This run uses the IHP SG13G2 PDK with a modified .lib file. The gates' delay, capacitance and power values were changed, so the results differ from those of the original IHP SG13G2. The other PDK files (.lef, .gds, wire RC) are unchanged.

===== src/rtl/ucsbece154b_prefetch_buffer.sv =====
// One-block sequential stream prefetcher between the icache miss port and
// the SDRAM instruction-memory model. Demand fills are forwarded to the icache;
// after every fill or buffer hit the next sequential block is fetched into a
// one-block buffer so that a later miss to it is served without SDRAM access.
module ucsbece154b_prefetch_buffer #(
  parameter int unsigned BLOCK_WORDS = 4,
  parameter int unsigned WORD_SIZE   = 32
) (
  input  logic                           clk,
  input  logic                           reset,
  input  logic                           prefetchEnable,
  input  logic                           cacheReadRequest,
  input  logic [31:0]                    cacheReadAddress,
  output logic [WORD_SIZE-1:0]           cacheDataOut,
  output logic                           cacheDataReady,
  output logic [$clog2(BLOCK_WORDS)-1:0] cacheBlockIndex,
  output logic                           memReadRequest,
  output logic [31:0]                    memReadAddress,
  input  logic [WORD_SIZE-1:0]           memDataIn,
  input  logic                           memDataReady,
  input  logic [$clog2(BLOCK_WORDS)-1:0] memBlockIndex,
  output logic [15:0]                    pfHits
);

  localparam int unsigned IDX_W = $clog2(BLOCK_WORDS);
  localparam logic [31:0] BLOCK_BYTES = 32'(4 * BLOCK_WORDS);
  localparam logic [IDX_W-1:0] LAST_IDX = IDX_W'(BLOCK_WORDS - 1);

  typedef enum logic [1:0] {IDLE, DEMAND, DRAIN, PREFETCH} state_t;

  state_t                 state;
  logic [31:0]            tag;
  logic                   valid;
  logic [BLOCK_WORDS-1:0] wvalid;
  logic [WORD_SIZE-1:0]   buffer [BLOCK_WORDS];
  logic [IDX_W-1:0]       word_cnt;
  logic [IDX_W-1:0]       drain_idx;
  logic                   issued;
  logic                   settle;

  logic [31:0]            req_block;
  logic [BLOCK_WORDS-1:0] wvalid_next;

  // Request block address and word-valid bits including the arriving word
  always_comb begin
    req_block   = cacheReadAddress & ~(BLOCK_BYTES - 32'd1);
    wvalid_next = wvalid | ({{(BLOCK_WORDS-1){1'b0}}, 1'b1} << memBlockIndex);
  end

  // Prefetcher FSM with registered outputs
  always_ff @(posedge clk or posedge reset) begin
    if (reset) begin
      state          <= IDLE;
      tag            <= '0;
      valid          <= 1'b0;
      wvalid         <= '0;
      for (int unsigned i = 0; i < BLOCK_WORDS; i++) buffer[i] <= '0;
      word_cnt       <= '0;
      drain_idx      <= '0;
      issued         <= 1'b0;
      settle         <= 1'b0;
      cacheDataOut   <= '0;
      cacheDataReady <= 1'b0;
      cacheBlockIndex <= '0;
      memReadRequest <= 1'b0;
      memReadAddress <= '0;
      pfHits         <= '0;
    end else begin
      cacheDataReady <= 1'b0;
      case (state)
        IDLE: begin
          // The settle cycle swallows the still-held request of a block that
          // was just delivered when no prefetch follows it.
          if (settle) begin
            settle <= 1'b0;
          end else if (cacheReadRequest) begin
            if (valid && tag == req_block) begin
              cacheDataOut    <= buffer[0];
              cacheDataReady  <= 1'b1;
              cacheBlockIndex <= '0;
              drain_idx       <= IDX_W'(1);
              if (pfHits != 16'hFFFF) pfHits <= pfHits + 16'd1;
              state           <= DRAIN;
            end else begin
              valid          <= 1'b0;
              memReadRequest <= 1'b1;
              memReadAddress <= req_block;
              word_cnt       <= '0;
              state          <= DEMAND;
            end
          end
        end
        DEMAND: begin
          if (memDataReady) begin
            memReadRequest  <= 1'b0;
            cacheDataOut    <= memDataIn;
            cacheDataReady  <= 1'b1;
            cacheBlockIndex <= memBlockIndex;
            word_cnt        <= word_cnt + IDX_W'(1);
            if (word_cnt == LAST_IDX) begin
              if (prefetchEnable) begin
                memReadAddress <= memReadAddress + BLOCK_BYTES;
                wvalid         <= '0;
                issued         <= 1'b0;
                state          <= PREFETCH;
              end else begin
                settle <= 1'b1;
                state  <= IDLE;
              end
            end
          end
        end
        DRAIN: begin
          cacheDataOut    <= buffer[drain_idx];
          cacheDataReady  <= 1'b1;
          cacheBlockIndex <= drain_idx;
          drain_idx       <= drain_idx + IDX_W'(1);
          if (drain_idx == LAST_IDX) begin
            valid <= 1'b0;
            if (prefetchEnable) begin
              memReadAddress <= tag + BLOCK_BYTES;
              wvalid         <= '0;
              issued         <= 1'b0;
              state          <= PREFETCH;
            end else begin
              settle <= 1'b1;
              state  <= IDLE;
            end
          end
        end
        PREFETCH: begin
          // Request is raised one cycle after entry, i.e. the cycle after the
          // last demand/drain word is visible to the icache.
          if (!issued) begin
            memReadRequest <= 1'b1;
            issued         <= 1'b1;
          end else if (memDataReady) begin
            memReadRequest        <= 1'b0;
            buffer[memBlockIndex] <= memDataIn;
            wvalid                <= wvalid_next;
            if (&wvalid_next) begin
              valid <= 1'b1;
              tag   <= memReadAddress;
              state <= IDLE;
            end
          end
        end
        default: state <= IDLE;
      endcase
    end
  end

endmodule

===== config.mk =====
export PLATFORM = ihp-sg13g2
export DESIGN_NAME = ucsbece154b_prefetch_buffer
export DESIGN_NICKNAME = d
export VERILOG_FILES = /design/src/rtl/ucsbece154b_prefetch_buffer.sv
export SDC_FILE = /design/constraint.sdc
export NUM_CORES = 1
export LEC_CHECK = 0
export BUFFER_PORTS_ARGS = -buffer_cell sg13g2_buf_2
export CAP_MARGIN = 20
export CELL_PAD_IN_SITES_DETAIL_PLACEMENT = 2
export CELL_PAD_IN_SITES_GLOBAL_PLACEMENT = 2
export CORE_MARGIN = 24
export CORE_UTILIZATION = 45
export DETAILED_ROUTE_END_ITERATION = 10
export LIB_FILES = /design/modified/sg13g2_stdcell_typ_1p20V_25C.lib
export PLACE_DENSITY_LB_ADDON = 0.1
export SYNTH_ARGS = -nofsm -noshare
export SYNTH_HDL_FRONTEND = slang
export SYNTH_SLANG_ARGS = --single-unit

===== constraint.sdc =====
create_clock -name clk -period 6.5 [get_ports clk]
set_input_delay 0.65 -clock clk [delete_from_list [all_inputs] [get_ports clk]]
set_output_delay 0.65 -clock clk [all_outputs]
set_load 0.01 [all_outputs]

===== ihp-sg13g2_excerpts/config.mk =====
# Excerpt of ihp-sg13g2/config.mk
# A value set with ?= is a default, which the design's own settings replace.
export DONT_USE_CELLS += \
sg13g2_lgcp_1 \
sg13g2_sighold \
sg13g2_slgcp_1 \
sg13g2_dfrbp_2
export IO_PLACER_V ?= Metal2
export IO_PLACER_H ?= Metal3
export CORE_MARGIN ?= 17.5
export PLACE_DENSITY ?= 0.65
export MIN_ROUTING_LAYER    ?= Metal2
export MAX_ROUTING_LAYER    ?= Metal5

===== ihp-sg13g2_excerpts/tech.lef =====
# Excerpt of ihp-sg13g2/lef/sg13g2_tech.lef
LAYER Metal2
  TYPE ROUTING ;
  DIRECTION VERTICAL ;
  PITCH 0.48 ;
  WIDTH 0.20 ;
END Metal2
LAYER Metal3
  TYPE ROUTING ;
  DIRECTION HORIZONTAL ;
  PITCH 0.42 ;
  WIDTH 0.20 ;
END Metal3
LAYER Metal4
  TYPE ROUTING ;
  DIRECTION VERTICAL ;
  PITCH 0.48 ;
  WIDTH 0.20 ;
END Metal4
LAYER Metal5
  TYPE ROUTING ;
  DIRECTION HORIZONTAL ;
  PITCH 0.42 ;
  WIDTH 0.20 ;
END Metal5
# Excerpt of ihp-sg13g2/lef/sg13g2_stdcell.lef
SITE CoreSite
  CLASS CORE ;
  SIZE 0.48 BY 3.78 ;
END CoreSite

===== ihp-sg13g2_excerpts/setRC.tcl =====
# Excerpt of ihp-sg13g2/setRC.tcl
# Resistance in kohm and capacitance in pF, per um of wire. Final timing uses extracted values instead.
set_layer_rc -layer Metal2 -resistance 2.53519E-03 -capacitance 1.69121E-04
set_layer_rc -layer Metal3 -resistance 1.54329E-03 -capacitance 1.82832E-04
set_layer_rc -layer Metal4 -resistance 6.31424E-04 -capacitance 1.66454E-04
set_layer_rc -layer Metal5 -resistance 6.84051E-04 -capacitance 8.57431E-05
set_wire_rc -signal -resistance 2.07259E-03 -capacitance 1.73072E-04
set_wire_rc -clock -resistance 2.48603E-03 -capacitance 1.44812E-04

===== ihp-sg13g2_excerpts/modified/cells.lib =====
/* modified .lib: these are not the original PDK's values */
/* An excerpt, not the whole library; the values are the modified ones that the flow read. It holds,
   for a selection of cell families, the type with the most instances after synthesis of the first
   run. It also covers part of the worst setup path after synthesis of the first run. Delay tables
   are given for some arcs of that path, cut to the rows and columns near its slews and loads. Of an
   arc's conditions, only those that set its delay on the path are kept. The other tables are
   samples, cut to their first index points. Other cells, attributes and tables are omitted. */
/* /design/modified/sg13g2_stdcell_typ_1p20V_25C.lib (modified) */
library (sg13g2_stdcell_typ_1p20V_25C) {
  delay_model : table_lookup;
  capacitive_load_unit (1,pf);
  leakage_power_unit : "1pW";
  time_unit : "1ns";
  voltage_unit : "1V";
  input_threshold_pct_fall : 50;
  input_threshold_pct_rise : 50;
  nom_voltage : 1.2;
  output_threshold_pct_fall : 50;
  output_threshold_pct_rise : 50;
  slew_lower_threshold_pct_fall : 20;
  slew_lower_threshold_pct_rise : 20;
  slew_upper_threshold_pct_fall : 80;
  slew_upper_threshold_pct_rise : 80;
  power_lut_template (POWER_7x7ds1) {
    variable_1 : input_transition_time;
    variable_2 : total_output_net_capacitance;
  }
  lu_table_template (TIMING_DELAY_7x7ds1) {
    variable_1 : input_net_transition;
    variable_2 : total_output_net_capacitance;
  }
  power_lut_template (passive_POWER_7x1ds1) {
    variable_1 : input_transition_time;
  }
  cell (sg13g2_a22oi_1) {
    area : 10.8486;
    cell_leakage_power : 158.306;
    pin (Y) {
      direction : "output";
      function : "!((A1*A2)+(B1*B2))";
      max_capacitance : 0.3;
      timing () {
        related_pin : "A1";
        timing_sense : negative_unate;
        timing_type : combinational;
        cell_rise (TIMING_DELAY_7x7ds1) {
          index_1 ("0.0186, 0.0966, 0.174");
          index_2 ("0.001, 0.0234");
          values ( \
            "0.0362305, 0.124318", \
            "0.0549588, 0.146634", \
            "0.0660958, 0.165208" \
          );
        }
      }
      internal_power () {
        related_pin : "B2";
        rise_power (POWER_7x7ds1) {
          index_1 ("0.0186, 0.0966, 0.174");
          index_2 ("0.001, 0.0234, 0.039");
          values ( \
            "0.00360572, 0.0039462, 0.00392977", \
            "0.00323674, 0.00363113, 0.00371532", \
            "0.00330976, 0.00360408, 0.00359219" \
          );
        }
      }
    }
    pin (A1) {
      direction : "input";
      capacitance : 0.0037864;
    }
    pin (A2) {
      direction : "input";
      capacitance : 0.00377674;
    }
    pin (B1) {
      direction : "input";
      capacitance : 0.0037062;
    }
    pin (B2) {
      direction : "input";
      capacitance : 0.00367878;
    }
  }
  cell (sg13g2_and2_1) {
    area : 9.072;
    cell_leakage_power : 198.158;
    pin (X) {
      direction : "output";
      function : "(A*B)";
      max_capacitance : 0.3;
    }
    pin (A) {
      direction : "input";
      capacitance : 0.00244086;
    }
    pin (B) {
      direction : "input";
      capacitance : 0.00243468;
    }
  }
  cell (sg13g2_and4_1) {
    area : 14.5152;
    pin (X) {
      direction : "output";
      function : "(A*B*C*D)";
      max_capacitance : 0.3;
      timing () {
        related_pin : "B";
        timing_sense : positive_unate;
        timing_type : combinational;
        cell_rise (TIMING_DELAY_7x7ds1) {
          index_1 ("0.0186, 0.0966, 0.174");
          index_2 ("0.001, 0.0234");
          values ( \
            "0.123756, 0.204473", \
            "0.152335, 0.233329", \
            "0.175143, 0.257554" \
          );
        }
      }
    }
    pin (A) {
      direction : "input";
      capacitance : 0.00227498;
    }
    pin (B) {
      direction : "input";
      capacitance : 0.00239596;
    }
    pin (C) {
      direction : "input";
      capacitance : 0.00239154;
    }
    pin (D) {
      direction : "input";
      capacitance : 0.00239918;
    }
  }
  cell (sg13g2_buf_2) {
    area : 9.072;
    cell_leakage_power : 257.794;
    pin (X) {
      direction : "output";
      function : "A";
      max_capacitance : 0.6;
      timing () {
        related_pin : "A";
        timing_sense : positive_unate;
        timing_type : combinational;
        cell_rise (TIMING_DELAY_7x7ds1) {
          index_1 ("0.0186, 0.0966, 0.174");
          index_2 ("0.001, 0.0468, 0.078");
          values ( \
            "0.0588717, 0.132512, 0.178465", \
            "0.0981838, 0.172959, 0.218862", \
            "0.12362, 0.19995, 0.245924" \
          );
        }
      }
    }
    pin (A) {
      direction : "input";
      capacitance : 0.0028288;
    }
  }
  cell (sg13g2_dfrbpq_1) {
    area : 48.9888;
    cell_leakage_power : 633.04;
    pin (Q) {
      direction : "output";
      function : "IQ";
      max_capacitance : 0.3;
      timing () {
        related_pin : "CLK";
        timing_sense : non_unate;
        timing_type : rising_edge;
        cell_rise (TIMING_DELAY_7x7ds1) {
          index_1 ("0.0186, 0.0966, 0.174");
          index_2 ("0.001, 0.0234, 0.039");
          values ( \
            "0.161001, 0.228203, 0.272818", \
            "0.199699, 0.267493, 0.312228", \
            "0.226139, 0.293807, 0.338531" \
          );
        }
      }
    }
    pin (CLK) {
      direction : "input";
      capacitance : 0.00293586;
      internal_power () {
        rise_power (passive_POWER_7x1ds1) {
          index_1 ("0.0186, 0.0966");
          values ( \
            "0.0163493, 0.0157775" \
          );
        }
      }
    }
    pin (D) {
      direction : "input";
      capacitance : 0.0015048;
    }
    pin (RESET_B) {
      direction : "input";
      capacitance : 0.00539186;
    }
    ff (IQ,IQN) {
      clear : "RESET_B'";
      clocked_on : "CLK";
      next_state : "D";
    }
  }
  cell (sg13g2_inv_1) {
    area : 5.4432;
    cell_leakage_power : 80.6441;
    pin (Y) {
      direction : "output";
      function : "!(A)";
      max_capacitance : 0.3;
      timing () {
        related_pin : "A";
        timing_sense : negative_unate;
        timing_type : combinational;
        cell_rise (TIMING_DELAY_7x7ds1) {
          index_1 ("0.0186, 0.0966, 0.174");
          index_2 ("0.001, 0.0234");
          values ( \
            "0.0168631, 0.0696155", \
            "0.0326634, 0.104451", \
            "0.0405566, 0.132045" \
          );
        }
      }
    }
    pin (A) {
      direction : "input";
      capacitance : 0.00283878;
    }
  }
  cell (sg13g2_mux2_1) {
    area : 18.144;
    cell_leakage_power : 298.07;
    pin (X) {
      direction : "output";
      function : "(!S*A0)+(S*A1)";
      max_capacitance : 0.3;
      timing () {
        related_pin : "A0";
        timing_sense : positive_unate;
        timing_type : combinational;
        cell_rise (TIMING_DELAY_7x7ds1) {
          index_1 ("0.0186, 0.0966, 0.174");
          index_2 ("0.001, 0.0234");
          values ( \
            "0.0606548, 0.114873", \
            "0.08792, 0.142394", \
            "0.106474, 0.161633" \
          );
        }
      }
      internal_power () {
        related_pin : "S";
        rise_power (POWER_7x7ds1) {
          index_1 ("0.0186, 0.0966, 0.174");
          index_2 ("0.001, 0.0234");
          values ( \
            "0.0084414, 0.00879535", \
            "0.00835645, 0.00869246", \
            "0.00832743, 0.0085976" \
          );
        }
      }
    }
    pin (A0) {
      direction : "input";
      capacitance : 0.00280836;
    }
    pin (A1) {
      direction : "input";
      capacitance : 0.00291346;
    }
    pin (S) {
      direction : "input";
      capacitance : 0.00510081;
    }
  }
  cell (sg13g2_nand2_1) {
    area : 7.2576;
    cell_leakage_power : 54.4346;
    pin (Y) {
      direction : "output";
      function : "!(A*B)";
      max_capacitance : 0.3;
    }
    pin (A) {
      direction : "input";
      capacitance : 0.00349198;
    }
    pin (B) {
      direction : "input";
      capacitance : 0.00360353;
    }
  }
  cell (sg13g2_nand4_1) {
    area : 10.8864;
    pin (Y) {
      direction : "output";
      function : "!(A*B*C*D)";
      max_capacitance : 0.3;
      timing () {
        related_pin : "D";
        timing_sense : negative_unate;
        timing_type : combinational;
        cell_fall (TIMING_DELAY_7x7ds1) {
          index_1 ("0.0186, 0.0966, 0.174");
          index_2 ("0.001, 0.0234, 0.039");
          values ( \
            "0.0771494, 0.242628, 0.356598", \
            "0.101178, 0.269686, 0.383992", \
            "0.117645, 0.291495, 0.406302" \
          );
        }
      }
    }
    pin (A) {
      direction : "input";
      capacitance : 0.00347395;
    }
    pin (B) {
      direction : "input";
      capacitance : 0.00364251;
    }
    pin (C) {
      direction : "input";
      capacitance : 0.00366517;
    }
    pin (D) {
      direction : "input";
      capacitance : 0.0036292;
    }
  }
  cell (sg13g2_nor2_1) {
    area : 7.2576;
    cell_leakage_power : 84.582;
    pin (Y) {
      direction : "output";
      function : "!(A+B)";
      max_capacitance : 0.3;
    }
    pin (A) {
      direction : "input";
      capacitance : 0.00273661;
    }
    pin (B) {
      direction : "input";
      capacitance : 0.00262715;
    }
  }
  cell (sg13g2_nor4_2) {
    area : 21.7728;
    pin (Y) {
      direction : "output";
      function : "!(A+B+C+D)";
      max_capacitance : 0.6;
      timing () {
        related_pin : "A";
        timing_sense : negative_unate;
        timing_type : combinational;
        cell_rise (TIMING_DELAY_7x7ds1) {
          index_1 ("0.0186, 0.0966, 0.174");
          index_2 ("0.001, 0.0468");
          values ( \
            "0.0867391, 0.301169", \
            "0.106595, 0.321454", \
            "0.119585, 0.33669" \
          );
        }
      }
    }
    pin (A) {
      direction : "input";
      capacitance : 0.00518299;
    }
    pin (B) {
      direction : "input";
      capacitance : 0.00514544;
    }
    pin (C) {
      direction : "input";
      capacitance : 0.00510485;
    }
    pin (D) {
      direction : "input";
      capacitance : 0.00498057;
    }
  }
  cell (sg13g2_o21ai_1) {
    area : 9.072;
    cell_leakage_power : 129.173;
    pin (Y) {
      direction : "output";
      function : "!((A1+A2)*B1)";
      max_capacitance : 0.3;
      timing () {
        related_pin : "A1";
        timing_sense : negative_unate;
        timing_type : combinational;
        cell_rise (TIMING_DELAY_7x7ds1) {
          index_1 ("0.0186, 0.0966");
          index_2 ("0.001, 0.0234, 0.039");
          values ( \
            "0.0554784, 0.18561, 0.274717", \
            "0.0791391, 0.212507, 0.301848" \
          );
        }
      }
    }
    pin (A1) {
      direction : "input";
      capacitance : 0.00310183;
    }
    pin (A2) {
      direction : "input";
      capacitance : 0.00307335;
    }
    pin (B1) {
      direction : "input";
      capacitance : 0.00295286;
    }
  }
  cell (sg13g2_or3_1) {
    area : 12.7008;
    cell_leakage_power : 126.8;
    pin (X) {
      direction : "output";
      function : "(A+B+C)";
      max_capacitance : 0.3;
      timing () {
        related_pin : "A";
        timing_sense : positive_unate;
        timing_type : combinational;
        cell_rise (TIMING_DELAY_7x7ds1) {
          index_1 ("0.0186, 0.0966");
          index_2 ("0.001, 0.0234, 0.039");
          values ( \
            "0.0600375, 0.122943, 0.163594", \
            "0.0980611, 0.161334, 0.201947" \
          );
        }
      }
    }
    pin (A) {
      direction : "input";
      capacitance : 0.00230886;
    }
    pin (B) {
      direction : "input";
      capacitance : 0.00224959;
    }
    pin (C) {
      direction : "input";
      capacitance : 0.00213874;
    }
  }
  cell (sg13g2_xnor2_1) {
    area : 14.5152;
    cell_leakage_power : 194.767;
    pin (Y) {
      direction : "output";
      function : "!(A^B)";
      max_capacitance : 0.3;
      timing () {
        related_pin : "B";
        timing_sense : positive_unate;
        timing_type : combinational;
        when : "A";
        cell_fall (TIMING_DELAY_7x7ds1) {
          index_1 ("0.0186, 0.0966, 0.174");
          index_2 ("0.001, 0.0234, 0.039");
          values ( \
            "0.0460415, 0.104442, 0.14516", \
            "0.0665331, 0.126477, 0.167336", \
            "0.0798387, 0.140524, 0.181368" \
          );
        }
      }
    }
    pin (A) {
      direction : "input";
      capacitance : 0.00511583;
    }
    pin (B) {
      direction : "input";
      capacitance : 0.00463036;
    }
  }
}

The following results are with the modified .lib, not the original.
### Yosys cells after proc, flatten, opt, wreduce, memory -nomap -nowiden

Index checks and enable logic that the tools add are counted.

| cells by class | value |
|---|---|
| $add $sub $neg | 5 |
| order comparisons | 3 |
| eq/ne operators | 19 |
| shifts and indexed selects | 1 |
| multiplexer cells | 81 |
| bitwise operators | 4 |
| reductions and logical operators | 23 |

Operators with widths:

| operator | count |
|---|---|
| two-way mux 32 bit | 15 |
| case mux 32 bit (3 select lines) | 2 |
| bitwise mux 128 bit | 1 |
| adder 32 x 5 -> 32 bit (second input constant) | 2 |
| binary-select mux 32 bit (select 2 bit) | 1 |
| demux 32 bit (select 2 bit) | 1 |
| two-way mux 2 bit | 21 |
| == test 32 bit | 1 |
| two-way mux 1 bit | 24 |
| two-way mux 4 bit | 6 |
| inequality test 2 bit (second input constant) | 12 |
| AND reduction 4 bit | 5 |
| adder 16 x 1 -> 16 bit (second input constant) | 1 |
| inequality test 16 bit (second input constant) | 1 |
| AND reduction 8 bit | 2 |
| case mux 1 bit (3 select lines) | 5 |
| AND reduction 5 bit | 3 |
| case mux 4 bit (3 select lines) | 1 |
| nonzero test 3 bit | 4 |
| AND reduction 9 bit | 1 |
| == test 2 bit (second input constant) | 4 |
| case mux 2 bit (2 select lines) | 2 |
| case mux 2 bit (4 select lines) | 1 |
| AND reduction 7 bit | 1 |
| other kinds (14) | 19 |

| word-level totals | value |
|---|---|
| flip-flop bits (word level) | 257 |
| input bits | 71 |
| output and inout bits | 84 |

### Logic depth before layout (Yosys ltp)

Gate-level depths: netlist of the first run.

| logic depth | value |
|---|---|
| depth after elaboration | 7 |
| depth in mapped cells | 12 |

### Worst setup path after synthesis of the first run

Ideal clock, no wire load.

| timing path | value |
|---|---|
| kind | input to register |
| start point | input port cacheReadAddress[12] |
| end point | register pfHits[8] |
| library setup time | 0.122 ns |
| data arrival time | 1.618 ns |
| data required time | 6.378 ns |
| setup slack | 4.760 ns |
| stages | 9 |
| cells stage by stage | xnor2_1 -> nand4_1 -> nor4_2 -> and4_1 -> buf_2 -> and2_1 -> buf_2 -> nand4_1 -> xnor2_1 |

| on the way | value |
|---|---|
| cells in the longest elaborated chain, start to end | 3 |

Ends and longest elaborated chain:

| element | line | RTL |
|---|---|---|
| start: declaration | 13 | `input logic [31:0] cacheReadAddress,` |
| == test 32 bit | 77 | `if (valid && tag == req_block) begin` |
| logical AND 1 bit | 77 |  |
| AND reduction 5 bit (no source line) | n/a |  |
| end signal: assignment | 82 | `if (pfHits != 16'hFFFF) pfHits <= pfHits + 16'd1;` |
| end: declaration | 22 | `output logic [15:0] pfHits` |

Every way passes these cells.
A chain may end at the register's enable or synchronous reset.

### Worst setup path in the final report of the first run

| timing path | value |
|---|---|
| start point | register state[1] |
| end point | register memReadAddress[30] |

| on the way | value |
|---|---|
| cells in the longest elaborated chain, start to end | 3 |
| elaborated cells between the ends (all ways) | 14 |
| those cells by class | eq/ne (10); mux (1); reduce/logical (3) |

Ends and longest elaborated chain:

| element | line | RTL |
|---|---|---|
| start: declaration | 31 | `state_t state;` |
| start signal: assignment | 53 | `state <= IDLE;` |
| start signal: assignment | 83 | `state <= DRAIN;` |
| start signal: assignment | 89 | `state <= DEMAND;` |
| == test 2 x 1 -> 1 bit, or another cell as far along | 70 | `case (state)` |
| inequality test 2 bit (no source line) or nonzero test 3 bit (tied branches) | n/a |  |
| AND reduction 9 bit (no source line) | n/a |  |
| end signal: assignment | 87 | `memReadAddress <= req_block;` |
| end signal: assignment | 102 | `memReadAddress <= memReadAddress + BLOCK_BYTES;` |
| end signal: assignment | 121 | `memReadAddress <= tag + BLOCK_BYTES;` |
| end: declaration | 18 | `output logic [31:0] memReadAddress,` |

Several ways; a longest one is shown, not always the timed one.

### The excerpt's cells in the synthesized netlist of the first run

Instances and area:

| library cell | count | area (um^2) |
|---|---|---|
| dfrbpq_1 | 257 | 12,590.1 |
| mux2_1 | 250 | 4,536.0 |
| a22oi_1 | 82 | 889.6 |
| o21ai_1 | 80 | 725.8 |
| nand2_1 | 52 | 377.4 |
| xnor2_1 | 51 | 740.3 |
| and2_1 | 41 | 372.0 |
| buf_2 | 36 | 326.6 |
| nor2_1 | 34 | 246.8 |
| inv_1 | 31 | 168.7 |
| nand4_1 | 26 | 283.0 |
| nor4_2 | 6 | 130.6 |
| and4_1 | 6 | 87.1 |
| or3_1 | 4 | 50.8 |
| other types (24) | 212 | 2,395.0 |
| total | 1,168 | 23,919.8 |

### Worst setup path after synthesis of the first run, arc by arc

Ideal clock, no wire load.

| start of the path | value |
|---|---|
| kind | input to register |
| input arrival | 0.6500 ns |

Arc by arc:

| library cell | pins | edge in and out | slew at the input (ns) | fanout | load (pF) | cell delay (ns) | arrival at the output (ns) |
|---|---|---|---|---|---|---|---|
| xnor2_1 | B->Y | rise->rise | 0.0000 | 1 | 0.0038 | 0.0439 | 0.6939 |
| nand4_1 | D->Y | rise->fall | 0.0423 | 1 | 0.0052 | 0.1160 | 0.8099 |
| nor4_2 | A->Y | fall->rise | 0.0910 | 3 | 0.0121 | 0.1571 | 0.9670 |
| and4_1 | B->X | rise->rise | 0.1303 | 1 | 0.0029 | 0.1691 | 1.1361 |
| buf_2 | A->X | rise->rise | 0.0388 | 6 | 0.0206 | 0.1007 | 1.2367 |
| and2_1 | B->X | rise->rise | 0.0563 | 1 | 0.0029 | 0.0889 | 1.3256 |
| buf_2 | A->X | rise->rise | 0.0268 | 7 | 0.0273 | 0.1053 | 1.4309 |
| nand4_1 | D->Y | rise->fall | 0.0696 | 1 | 0.0046 | 0.1198 | 1.5507 |
| xnor2_1 | B->Y | fall->fall | 0.0938 | 1 | 0.0015 | 0.0672 | 1.6179 |

| at the end point | value |
|---|---|
| data arrival time | 1.6179 ns |
| data required time | 6.3776 ns |
| setup slack | 4.7597 ns |

The following results are with the modified .lib, not the original.
==> results of run 1 <==
[sequential cells by signal, summed over array words and instances, names as in the netlist]
signal           count
settle               1
wvalid               4
memReadAddress      32
memReadRequest       1
cacheDataReady       1
valid                1
cacheBlockIndex      2
drain_idx            2
buffer             128
cacheDataOut        32
tag                 32
pfHits              16
state                2
word_cnt             2
issued               1
[cells by family (layout without fill, tap and decap cells)]
kind of cell	Yosys count	in the layout	share of synthesized area (%)
and+or+nand+nor	249	249	9.77
xor gates and xnor gates	63	63	3.82
DFF	257	257	52.6
buffers and inverters	122	364	4.94
muxes	253	253	19.2
AOI/OAI and AO/OA	224	224	9.62
[path summary, 6_finish.rpt]
path | from | to | cells after the start
max in group asynchronous | reset | buffer[86] | 9
min reg2reg | pfHits[5] | pfHits[5] | 1
min in group asynchronous | reset | pfHits[13] | 3
min | pfHits[5] | pfHits[5] | 1
max | state[1] | memReadAddress[30] | 10
max reg2reg | state[1] | memReadAddress[30] | 10
[area by class of cell]
type / instances / area, sq um / share of cell area, %
inverter: 33 / 183 / 0.671
timing repair buffer: 280 / 2300 / 8.44
clock buffer: 50 / 2070 / 7.59
multi-input combinational: 789 / 10200 / 37.2
sequential: 257 / 12600 / 46.1
clock inverter: 1 / 5.44 / 0.0199
[Yosys cell counts (all sizes together), types with 12 or more instances]
| cell | instances | share of area [%] |
|---|---|---|
| dfrbpq | 257 | 53 |
| mux2 | 253 | 19 |
| buf | 89 | 4.2 |
| a22oi | 82 | 3.7 |
| o21ai | 80 | 3.0 |
| nand2 | 54 | 1.7 |
| xnor2 | 51 | 3.1 |
| and2 | 41 | 1.6 |
| nor2 | 37 | 1.2 |
| a21oi | 36 | 1.4 |
| inv | 33 | 0.77 |
| nand4 | 26 | 1.2 |
| nand3 | 20 | 0.76 |
| nor2b | 16 | 0.61 |
| nor3 | 14 | 0.56 |
| a21o | 13 | 0.69 |
| a221oi | 13 | 0.79 |
| nor4 | 13 | 0.86 |
| xor2 | 12 | 0.73 |
[worst reg2reg max path, stage by stage (launching register included)]
cell	delay, ns
dfrbpq_1	0.27
nor2b_1	0.39
buf_1	0.31
buf_1	0.21
buf_1	0.26
mux2_1	0.21
nand3_1	0.18
nor4_2	0.28
mux2_1	0.18
a221oi_1	0.09
nand3b_1	0.08
[power breakdown]
part	switching (W)	total, W	internal [W]
clock network	0.000521	0.00172	0.00120
logic	0.00108	0.00212	0.00103
registers	0.000307	0.00483	0.00452
[per-stage QoR]
stage / power (W) / util (%) / area (sq um) / hold slack (ns)
floorplan: 0.00641 / - / 23900 / 0.262
global placement: 0.00691 / 48.3 / 25200 / 0.260
finish: 0.00866 / 52.3 / 27300 / 0.271
CTS: 0.00871 / 52.3 / 27300 / 0.274
global route: 0.00901 / 52.3 / 27300 / 0.282
detailed placement: 0.00698 / 48.3 / 25200 / 0.266
[layer usage]
layer / vias up / share of wire (%) / global-route usage (%)
Metal1: 4891 / - / -
Metal2: 4669 / 53 / 22.6
Metal3: 108 / 45 / 15.0
Metal4: 0 / 1.6 / 0
Metal5: - / 0 / 0
==> flow_metrics.tcl, run 1 <==
set metrics [dict create \
    status "finished, final reports clean" \
    dp_slack_ns 3.56 \
    wl_metal2_mm 29.1 \
    crit_family "simple AND/OR/NAND/NOR gates" \
    crit_type "register to register" \
    cts_tree "done" \
    start_util_pct 45.8 \
    cp.required_ns 6.72 \
    drt-initial-drc-count 391 \
    coreArea_sq_um 52300 \
    die-area_sq_um 77600 \
    path_cells "nor2b_1 > buf_1 > buf_1 > buf_1 > mux2_1 > nand3_1 > nor4_2 > mux2_1 > a221oi_1 > nand3b_1" \
    yosysSeqAreaShare_pct 52.6 \
    routed-wl-metal4_microns 904 \
    finalWeightedCongestion 0.523 \
    max_slew.worst_pin.slew_ns 0.659 \
    clockBufferDepth 3 \
    num-nets-final 1474 \
    synth_cells 1168 \
    grt_pass1_vias 10854 \
    vias 9668 \
    crit_path_frequent_cell "buf_1" \
    tns_ns 0 \
    post-cts-setup-buffers 0 \
    clk_pin_slew_ns 0.03 \
    synth_nets 1239 \
    yosysWarnings 1 \
    die_h_microns 279 \
    synthDistinctLibCells 38 \
    crit_path_end_kind "register" \
    dpl.hpwl_mm 42.0 \
    crit_path_max_incr_delay_ns 0.39 \
    final_common_cell "dfrbpq_1" \
    p_per_area_nw_per_um2 317 \
    tap_cells 0 \
    drcViolationCount 0 \
    ctsHoldBuffers 0 \
    fillers 3022 \
    antenna_found_initial 0 \
    cts_resized 0 \
    cp.arrival_ns 2.77 \
    maxSlewHeadroom_pct 73.7 \
    diodes 0 \
    io_pins 155 \
    critical_path_buf_inv_count 3 \
    p_leak_nw 1400 \
    setup_ws_ns 3.95 \
    root_buffer "buf_8" \
    cp_slowest_cell "nor2b_1" \
    htree_levels 3 \
    drv_fanout 0 \
    synth_area_sq_um 23900 \
    slew_viol_final 0 \
    rrSetupSlack_ns 3.95 \
    grt_remaining_overflow 0 \
    final_antenna_net_count 0 \
    clock-sinks 257 \
    synth.ff_latch_count 257 \
    synthFlopType "dfrbpq_1" \
    num_rows 60 \
    grt_max_degree 9 \
    grt_pass1_wl_mm 83.5 \
    vias_per_cell 6.86 \
    post_drt_wl_per_cell_microns 39.0 \
    dp.cells 1359 \
    post_synth.cell_area_avg_sq_um 20.5 \
    finalHoldViolCount 0 \
    grt_setup_unrepaired "no" \
    routed_wl_mm 55.1 \
    max_freq_mhz 391 \
    clock_latency_ns 0.34 \
    instances_no_fill 1410 \
    fin_crit_sh_pct 39.3 \
    first_pass_iters 4 \
    hold_path.class "register to register" \
    min_period_ns 2.55 \
    setup_viol_count_final 0 \
    final_cell_mix "dfrbpq_1, mux2_1, buf_2" \
    port_buffers 150 \
    wl_metal3_mm 25.0 \
    die_w_microns 279 \
    grt_usage_pct 9.22 \
    syn_to_final_growth_pct 14.1 \
    worstPathMaxFanout 8 \
    drive_gt1_share_pct 15.5 \
    ir_worst_vdd_v 0.00490 \
    maxCapViolCount 0 \
    numCtsBuffers 42 \
    finClkSkew_ns 0.0204 \
    worst_setup_path_start_kind "register" \
]
No activity file was read; power rests on OpenSTA's default activity.
==> run 2: changes to the inputs <==
--- a/config.mk
+++ b/config.mk
@@ -5,12 +5,13 @@
 export SDC_FILE = /design/constraint.sdc
 export NUM_CORES = 1
 export LEC_CHECK = 0
+export ABC_AREA = 1
 export BUFFER_PORTS_ARGS = -buffer_cell sg13g2_buf_2
 export CAP_MARGIN = 20
 export CELL_PAD_IN_SITES_DETAIL_PLACEMENT = 2
 export CELL_PAD_IN_SITES_GLOBAL_PLACEMENT = 2
 export CORE_MARGIN = 24
-export CORE_UTILIZATION = 45
+export CORE_UTILIZATION = 39
 export DETAILED_ROUTE_END_ITERATION = 10
 export LIB_FILES = /design/modified/sg13g2_stdcell_typ_1p20V_25C.lib
 export PLACE_DENSITY_LB_ADDON = 0.1
==> constraint.sdc (replaced) <==
create_clock -name clk -period 2.55 [get_ports clk]
set_input_delay 0.255 -clock clk [delete_from_list [all_inputs] [get_ports clk]]
set_output_delay 0.255 -clock clk [all_outputs]
set_load 0.01 [all_outputs]
The following results are with the modified .lib, not the original.
==> flow_metrics.tcl, run 2 <==
set metrics [dict create \
    status "finished, final reports clean" \
    worstPathMaxFanout 7 \
    place_area_sq_um 24600 \
    clk_pin_slew_ns 0.03 \
    finClkSkew_ns 0.0143 \
    htree_levels 3 \
    vias 9964 \
    grt_usage_pct 8.49 \
    cp.arrival_ns 2.34 \
    syn_to_final_growth_pct 17.9 \
    drt-initial-drc-count 406 \
    drv_fanout 0 \
    crit_type "register to register" \
    slew_viol_final 0 \
    clockBufferDepth 3 \
    ir_worst_vdd_v 0.0271 \
    max_freq_mhz 472 \
    synthSimpleGateAreaFrac_pct 12.1 \
    synth-xor-area-share_pct 1.54 \
    largest_reg_flops 128 \
    final_common_cell "dfrbpq_1" \
    start_util_pct 39.5 \
    fin_crit_sh_pct 83.1 \
    routed_wl_mm 54.7 \
    num_rows 63 \
    root_buffer "buf_8" \
    grt_setup_unrepaired "no" \
    antenna_found_initial 0 \
    clock-sinks 257 \
    p_per_area_nw_per_um2 792 \
    num-nets-final 1669 \
    ctsHoldBuffers 0 \
    worst_setup_path_start_kind "register" \
    final_antenna_net_count 0 \
    cts_tree "done" \
    yosys.cell_count.top_type "dfrbpq_1" \
    die_w_microns 289 \
    synth_area_sq_um 22600 \
    port_buffers 150 \
    coreArea_sq_um 57300 \
    synth.ff_latch_count 257 \
    diodes 0 \
    finalWeightedCongestion 0.512 \
    yosysWarnings 1 \
    grt_remaining_overflow 0 \
    dpl.hpwl_mm 42.2 \
    tap_cells 0 \
    drcViolationCount 0 \
    vias_per_cell 6.21 \
    largest-register "buffer" \
    first_pass_iters 4 \
    synthFlopType "dfrbpq_1" \
    crit_path_end_kind "register" \
    synth.area.top_cells "dfrbpq_1, mux2_1, a21oi_1, nor2_1, inv_1" \
    cp.required_ns 2.77 \
    synthDistinctLibCells 29 \
    maxSlewHeadroom_pct 83.3 \
    cts_resized 0 \
    die_h_microns 289 \
    io_pins 155 \
    grt_pass1_wl_mm 83.4 \
    final_cell_mix "dfrbpq_1, a21oi_1, inv_1" \
    numCtsBuffers 42 \
    fillers 3628 \
    synth-compound-area-share_pct 14.1 \
    maxCapViolCount 0 \
    post-cts-setup-buffers 0 \
    grt_max_degree 9 \
    post_synth.cell_area_avg_sq_um 17.2 \
    drive_gt1_share_pct 14.4 \
    hold_path.class "primary input to register" \
    post_drt_wl_per_cell_microns 34.1 \
    synthMuxAreaShare_pct 9.71 \
    p_leak_nw 1620 \
    yosysSeqAreaShare_pct 55.7 \
    design_area_sq_um 26700 \
    min_period_ns 2.12 \
    setup_viol_count_final 0 \
    synth_nets 1388 \
    synth_area_leader_cell "dfrbpq_1" \
    grt_pass1_vias 11330 \
    die-area_sq_um 83400 \
    synth_common_cells "dfrbpq_1, a21oi_1, inv_1" \
    synth_comb_area_leader "compound AO/OA/AOI/OAI gates" \
    finalHoldViolCount 0 \
    max_slew.worst_pin.slew_ns 0.420 \
    tns_ns 0 \
    clock_latency_ns 0.34 \
    synth_top_area_share_pct 55.7 \
    synth_cells 1317 \
]
-- run 2: changes by cell type after synthesis, moves of 13 or more --
cell	previous run	this run
buf_2	36	5
a21oi_1	35	179
nor3_1	13	28
a21o_1	13	0
buf_1	35	65
and2_1	41	1
o21ai_1	80	48
nor2_1	34	172
inv_1	31	178
nand4_1	26	7
mux2_1	250	121
xnor2_1	51	18
-- run 2: final cells by class --
cell class / instances / area (sq um) / share of cell area, %
Clock inverter: 1 / 5.44 / 0.0204
Clock buffer: 50 / 2070 / 7.77
Timing Repair Buffer: 309 / 2530 / 9.50
Inverter: 181 / 992 / 3.72
Multi-Input combinational cell: 807 / 8470 / 31.8
Sequential cell: 257 / 12600 / 47.2
-- run 2: path summary, 6_finish.rpt --
path | startpoint | endpoint | slack [ns] | depth (start not counted)
max in group asynchronous | reset | pfHits[6] | 1.49 | 5
worst max register to register | state[1] | memReadAddress[28] | 0.43 | 15
worst min register to register | buffer[99] | buffer[99] | 0.27 | 2
worst max-delay path | state[1] | memReadAddress[28] | 0.43 | 15
min in group asynchronous | reset | buffer[90] | 0.19 | 2
worst min-delay path | memDataReady | word_cnt[0] | 0.10 | 3
-- run 2: per-layer routing --
| layer | wire length, microns | track usage (%) | up-vias |
|---|---|---|---|
| Metal3 | 24600 | 13.8 | 69 |
| Metal4 | 546 | 0.0459 | 0 |
| Metal1 | - | - | 5207 |
| Metal5 | 0 | 0 | - |
| Metal2 | 29500 | 20.8 | 4688 |
-- run 2: kinds of logic after synthesis --
| family | count (synthesis) |
|---|---|
| multiplexers | 121 |
| XOR/XNOR | 24 |
| AND/OR/NAND/NOR | 337 |
| flip-flops | 257 |
| AO/OA/AOI/OAI | 325 |
| buffers and inverters | 253 |
-- run 2: worst max-delay path, stage by stage, from the launching register on --
cell,delay [ns]
dfrbpq_1,0.24
inv_2,0.07
nor2_2,0.09
buf_1,0.21
a21oi_2,0.09
nor4_2,0.18
nand3_1,0.16
nor4_2,0.15
nand2_2,0.08
nor4_2,0.18
nand2_2,0.17
nor3_2,0.18
nor2_1,0.06
nor3_2,0.08
nor2_2,0.03
a21oi_2,0.03
-- run 2: through the flow --
step                power, W  cells  setup slack (ns)  util, %  hold slack [ns]
finish                0.0211   1605             0.430     46.6            0.103
global route          0.0221   1605             0.205     46.6           0.0741
CTS                   0.0213   1605             0.419     46.6           0.0766
detailed placement    0.0168   1554             0.438     42.9            0.264
global placement      0.0167   1554             0.489     42.9            0.258
floorplan             0.0150   1317             0.156        -            0.245
-- run 2: power breakdown --
group,switching (W),internal (W),total [W]
clock,0.00138,0.00305,0.00443
combinational,0.00285,0.00213,0.00498
sequential,0.000599,0.0111,0.0117
total,0.00484,0.0163,0.0211
==> run 3: changes to the inputs <==
--- a/config.mk
+++ b/config.mk
@@ -5,13 +5,13 @@
 export SDC_FILE = /design/constraint.sdc
 export NUM_CORES = 1
 export LEC_CHECK = 0
-export ABC_AREA = 1
+export ABC_AREA = 0
 export BUFFER_PORTS_ARGS = -buffer_cell sg13g2_buf_2
 export CAP_MARGIN = 20
 export CELL_PAD_IN_SITES_DETAIL_PLACEMENT = 2
 export CELL_PAD_IN_SITES_GLOBAL_PLACEMENT = 2
 export CORE_MARGIN = 24
-export CORE_UTILIZATION = 39
+export CORE_UTILIZATION = 42
 export DETAILED_ROUTE_END_ITERATION = 10
 export LIB_FILES = /design/modified/sg13g2_stdcell_typ_1p20V_25C.lib
 export PLACE_DENSITY_LB_ADDON = 0.1
==> constraint.sdc (replaced) <==
create_clock -name clk -period 2.1 [get_ports clk]
set_input_delay 0.21 -clock clk [delete_from_list [all_inputs] [get_ports clk]]
set_output_delay 0.21 -clock clk [all_outputs]
set_load 0.01 [all_outputs]
The following results are with the modified .lib, not the original.
==> flow_metrics.tcl, run 3 (same netlist as run 1, synthesis figures left out) <==
set metrics [dict create \
    final_cell_mix "dfrbpq_1, mux2_1, buf_2" \
    fillers 3332 \
    routed_wl_mm 55.6 \
    drv_fanout 0 \
    rrSetupSlack_ns 0.19 \
    seq_power_share_pct 55.5 \
    ctsHoldBuffers 0 \
    grt_usage_pct 8.79 \
    post-cts-setup-buffers 0 \
    cp-endpoint "memReadAddress[31]" \
    crit_type "register to register" \
    grt_remaining_overflow 0 \
    setup_viol_count_final 0 \
    clock-sinks 257 \
    dpl.hpwl_mm 43.0 \
    die_h_microns 287 \
    min_period_ns 1.91 \
    clockBufferDepth 3 \
    hold_path.class "primary input to register" \
    tap_cells 0 \
    final_common_cell "dfrbpq_1" \
    htree_levels 3 \
    cp.required_ns 2.32 \
    die-area_sq_um 82200 \
    largest_reg_flops 128 \
    maxCapViolCount 0 \
    root_buffer "buf_8" \
    first_pass_iters 4 \
    reg2regPathDepth 8 \
    reg2reg_from "state[1]" \
    grt_pass1_vias 11146 \
    wl_metal2_mm 29.4 \
    drive_gt1_share_pct 18.0 \
    grt_setup_unrepaired "no" \
    status "finished, final reports clean" \
    grt_max_degree 9 \
    slew_viol_final 0 \
    num-nets-final 1501 \
    finalHoldViolCount 0 \
    finClkSkew_ns 0.0142 \
    vias 9705 \
    max_freq_mhz 522 \
    largest-register "buffer" \
    grt_pass1_wl_mm 84.1 \
    crit_path_end_kind "register" \
    num_rows 62 \
    switchingPower_w 0.00595 \
    drcViolationCount 0 \
    p_leak_nw 1550 \
    die_w_microns 287 \
    intPower_w 0.0210 \
    io_pins 155 \
    wl_metal3_mm 25.8 \
    coreArea_sq_um 55900 \
    clock_latency_ns 0.34 \
    sw_frac_of_total_pct 22.0 \
    tns_ns 0 \
    vias_per_cell 6.75 \
    setup_ws_ns 0.186 \
    cp.arrival_ns 2.13 \
    dp_slack_ns 0.207 \
    power.share.combinational_pct 24.8 \
    maxSlewHeadroom_pct 86.6 \
    cts_resized 0 \
    post_drt_wl_per_cell_microns 38.7 \
    p_per_area_nw_per_um2 973 \
    startpoint "state[1]" \
    max_slew.worst_pin.slew_ns 0.336 \
    ir_worst_vdd_v 0.0122 \
    drt-initial-drc-count 373 \
    r2r-end "memReadAddress[31]" \
    antenna_found_initial 0 \
    power.share.clock_pct 19.8 \
    final_antenna_net_count 0 \
    numCtsBuffers 42 \
    fin_crit_sh_pct 91.2 \
    worstPathMaxFanout 8 \
    port_buffers 150 \
    routed-wl-metal4_microns 400 \
    start_util_pct 42.8 \
    clk_pin_slew_ns 0.03 \
    cts_tree "done" \
    syn_to_final_growth_pct 15.8 \
    worst_setup_path_start_kind "register" \
    finalWeightedCongestion 0.493 \
    diodes 0 \
]
run 3: cell types whose count changed in the layout (fill, tap and decap cells not counted), sizes merged, moves of 12 or more:
| cell | previous run | this run |
|---|---|---|
| inv | 182 | 34 |
| and2 | 1 | 41 |
| mux2 | 121 | 253 |
| nand4 | 7 | 26 |
| a21oi | 182 | 36 |
| a21o | 0 | 13 |
| nand3 | 8 | 20 |
| nor2b | 28 | 16 |
| o21ai | 48 | 80 |
| nor3 | 31 | 14 |
| nand2 | 66 | 54 |
| nor2 | 180 | 37 |
| xnor2 | 18 | 51 |
run 3: per-stage QoR:
stage	hold WS (ns)	power (W)	instance area, sq um	cells	util (%)
after floorplan	0.262	0.0197	23900	1168	-
after global placement	0.261	0.0216	25600	1386	45.8
after detailed placement	0.266	0.0218	25600	1386	45.8
after CTS	0.0184	0.0271	27700	1437	49.6
after global routing	0.00713	0.0280	27700	1437	49.6
final	0.0504	0.0270	27700	1437	49.6
run 3: how the worst min path moves through the flow:
| stage | cells after the start | from | slack [ns] | endpoint |
|---|---|---|---|---|
| 3_3_place_gp | 1 | pfHits[5] | 0.26 | pfHits[5] |
| 3_5_place_dp | 1 | pfHits[12] | 0.27 | pfHits[12] |
| 5_1_grt | 3 | cacheReadAddress[16] | 0.007 | memReadAddress[16] |
| 2_1_floorplan | 2 | settle | 0.26 | settle |
| 6_report | 3 | cacheReadAddress[16] | 0.05 | memReadAddress[16] |
| 4_1_cts | 3 | cacheReadAddress[28] | 0.02 | memReadAddress[28] |
run 3: power groups by stage:
stage | sequential (W) | clock (W) | combinational [W]
3_3_place_gp | 0.0150 | 0 | 0.00657
4_1_cts | 0.0150 | 0.00538 | 0.00677
6_report | 0.0150 | 0.00533 | 0.00668
5_1_grt | 0.0152 | 0.00554 | 0.00734
2_1_floorplan | 0.0148 | 0 | 0.00490
3_5_place_dp | 0.0151 | 0 | 0.00671
run 3: routing by layer:
| metal | part of all wire [%] | global-route usage (%) | up-vias |
|---|---|---|---|
| Metal1 | - | - | 4948 |
| Metal2 | 53 | 20.8 | 4686 |
| Metal3 | 46 | 14.9 | 69 |
| Metal4 | 0.72 | 0.0104 | 2 |
| Metal5 | 0.12 | 0 | - |
run 3: final cells by class:
cell class,count,area [sq um],share of cell area [%]
Clock inverter,1,5.44,0.0196
Inverter,33,189,0.681
Clock buffer,50,2070,7.48
Timing Repair Buffer,307,2700,9.74
Multi-Input combinational cell,789,10200,36.6
Sequential cell,257,12600,45.4
run 3: worst max-delay path, cell delays in order, from the launching register on:
cell	delay (ns)
dfrbpq_1	0.29
nand2b_2	0.25
buf_2	0.20
mux2_1	0.13
nand4_1	0.22
nor4_2	0.28
nand3_1	0.22
mux2_1	0.14
a21o_1	0.06
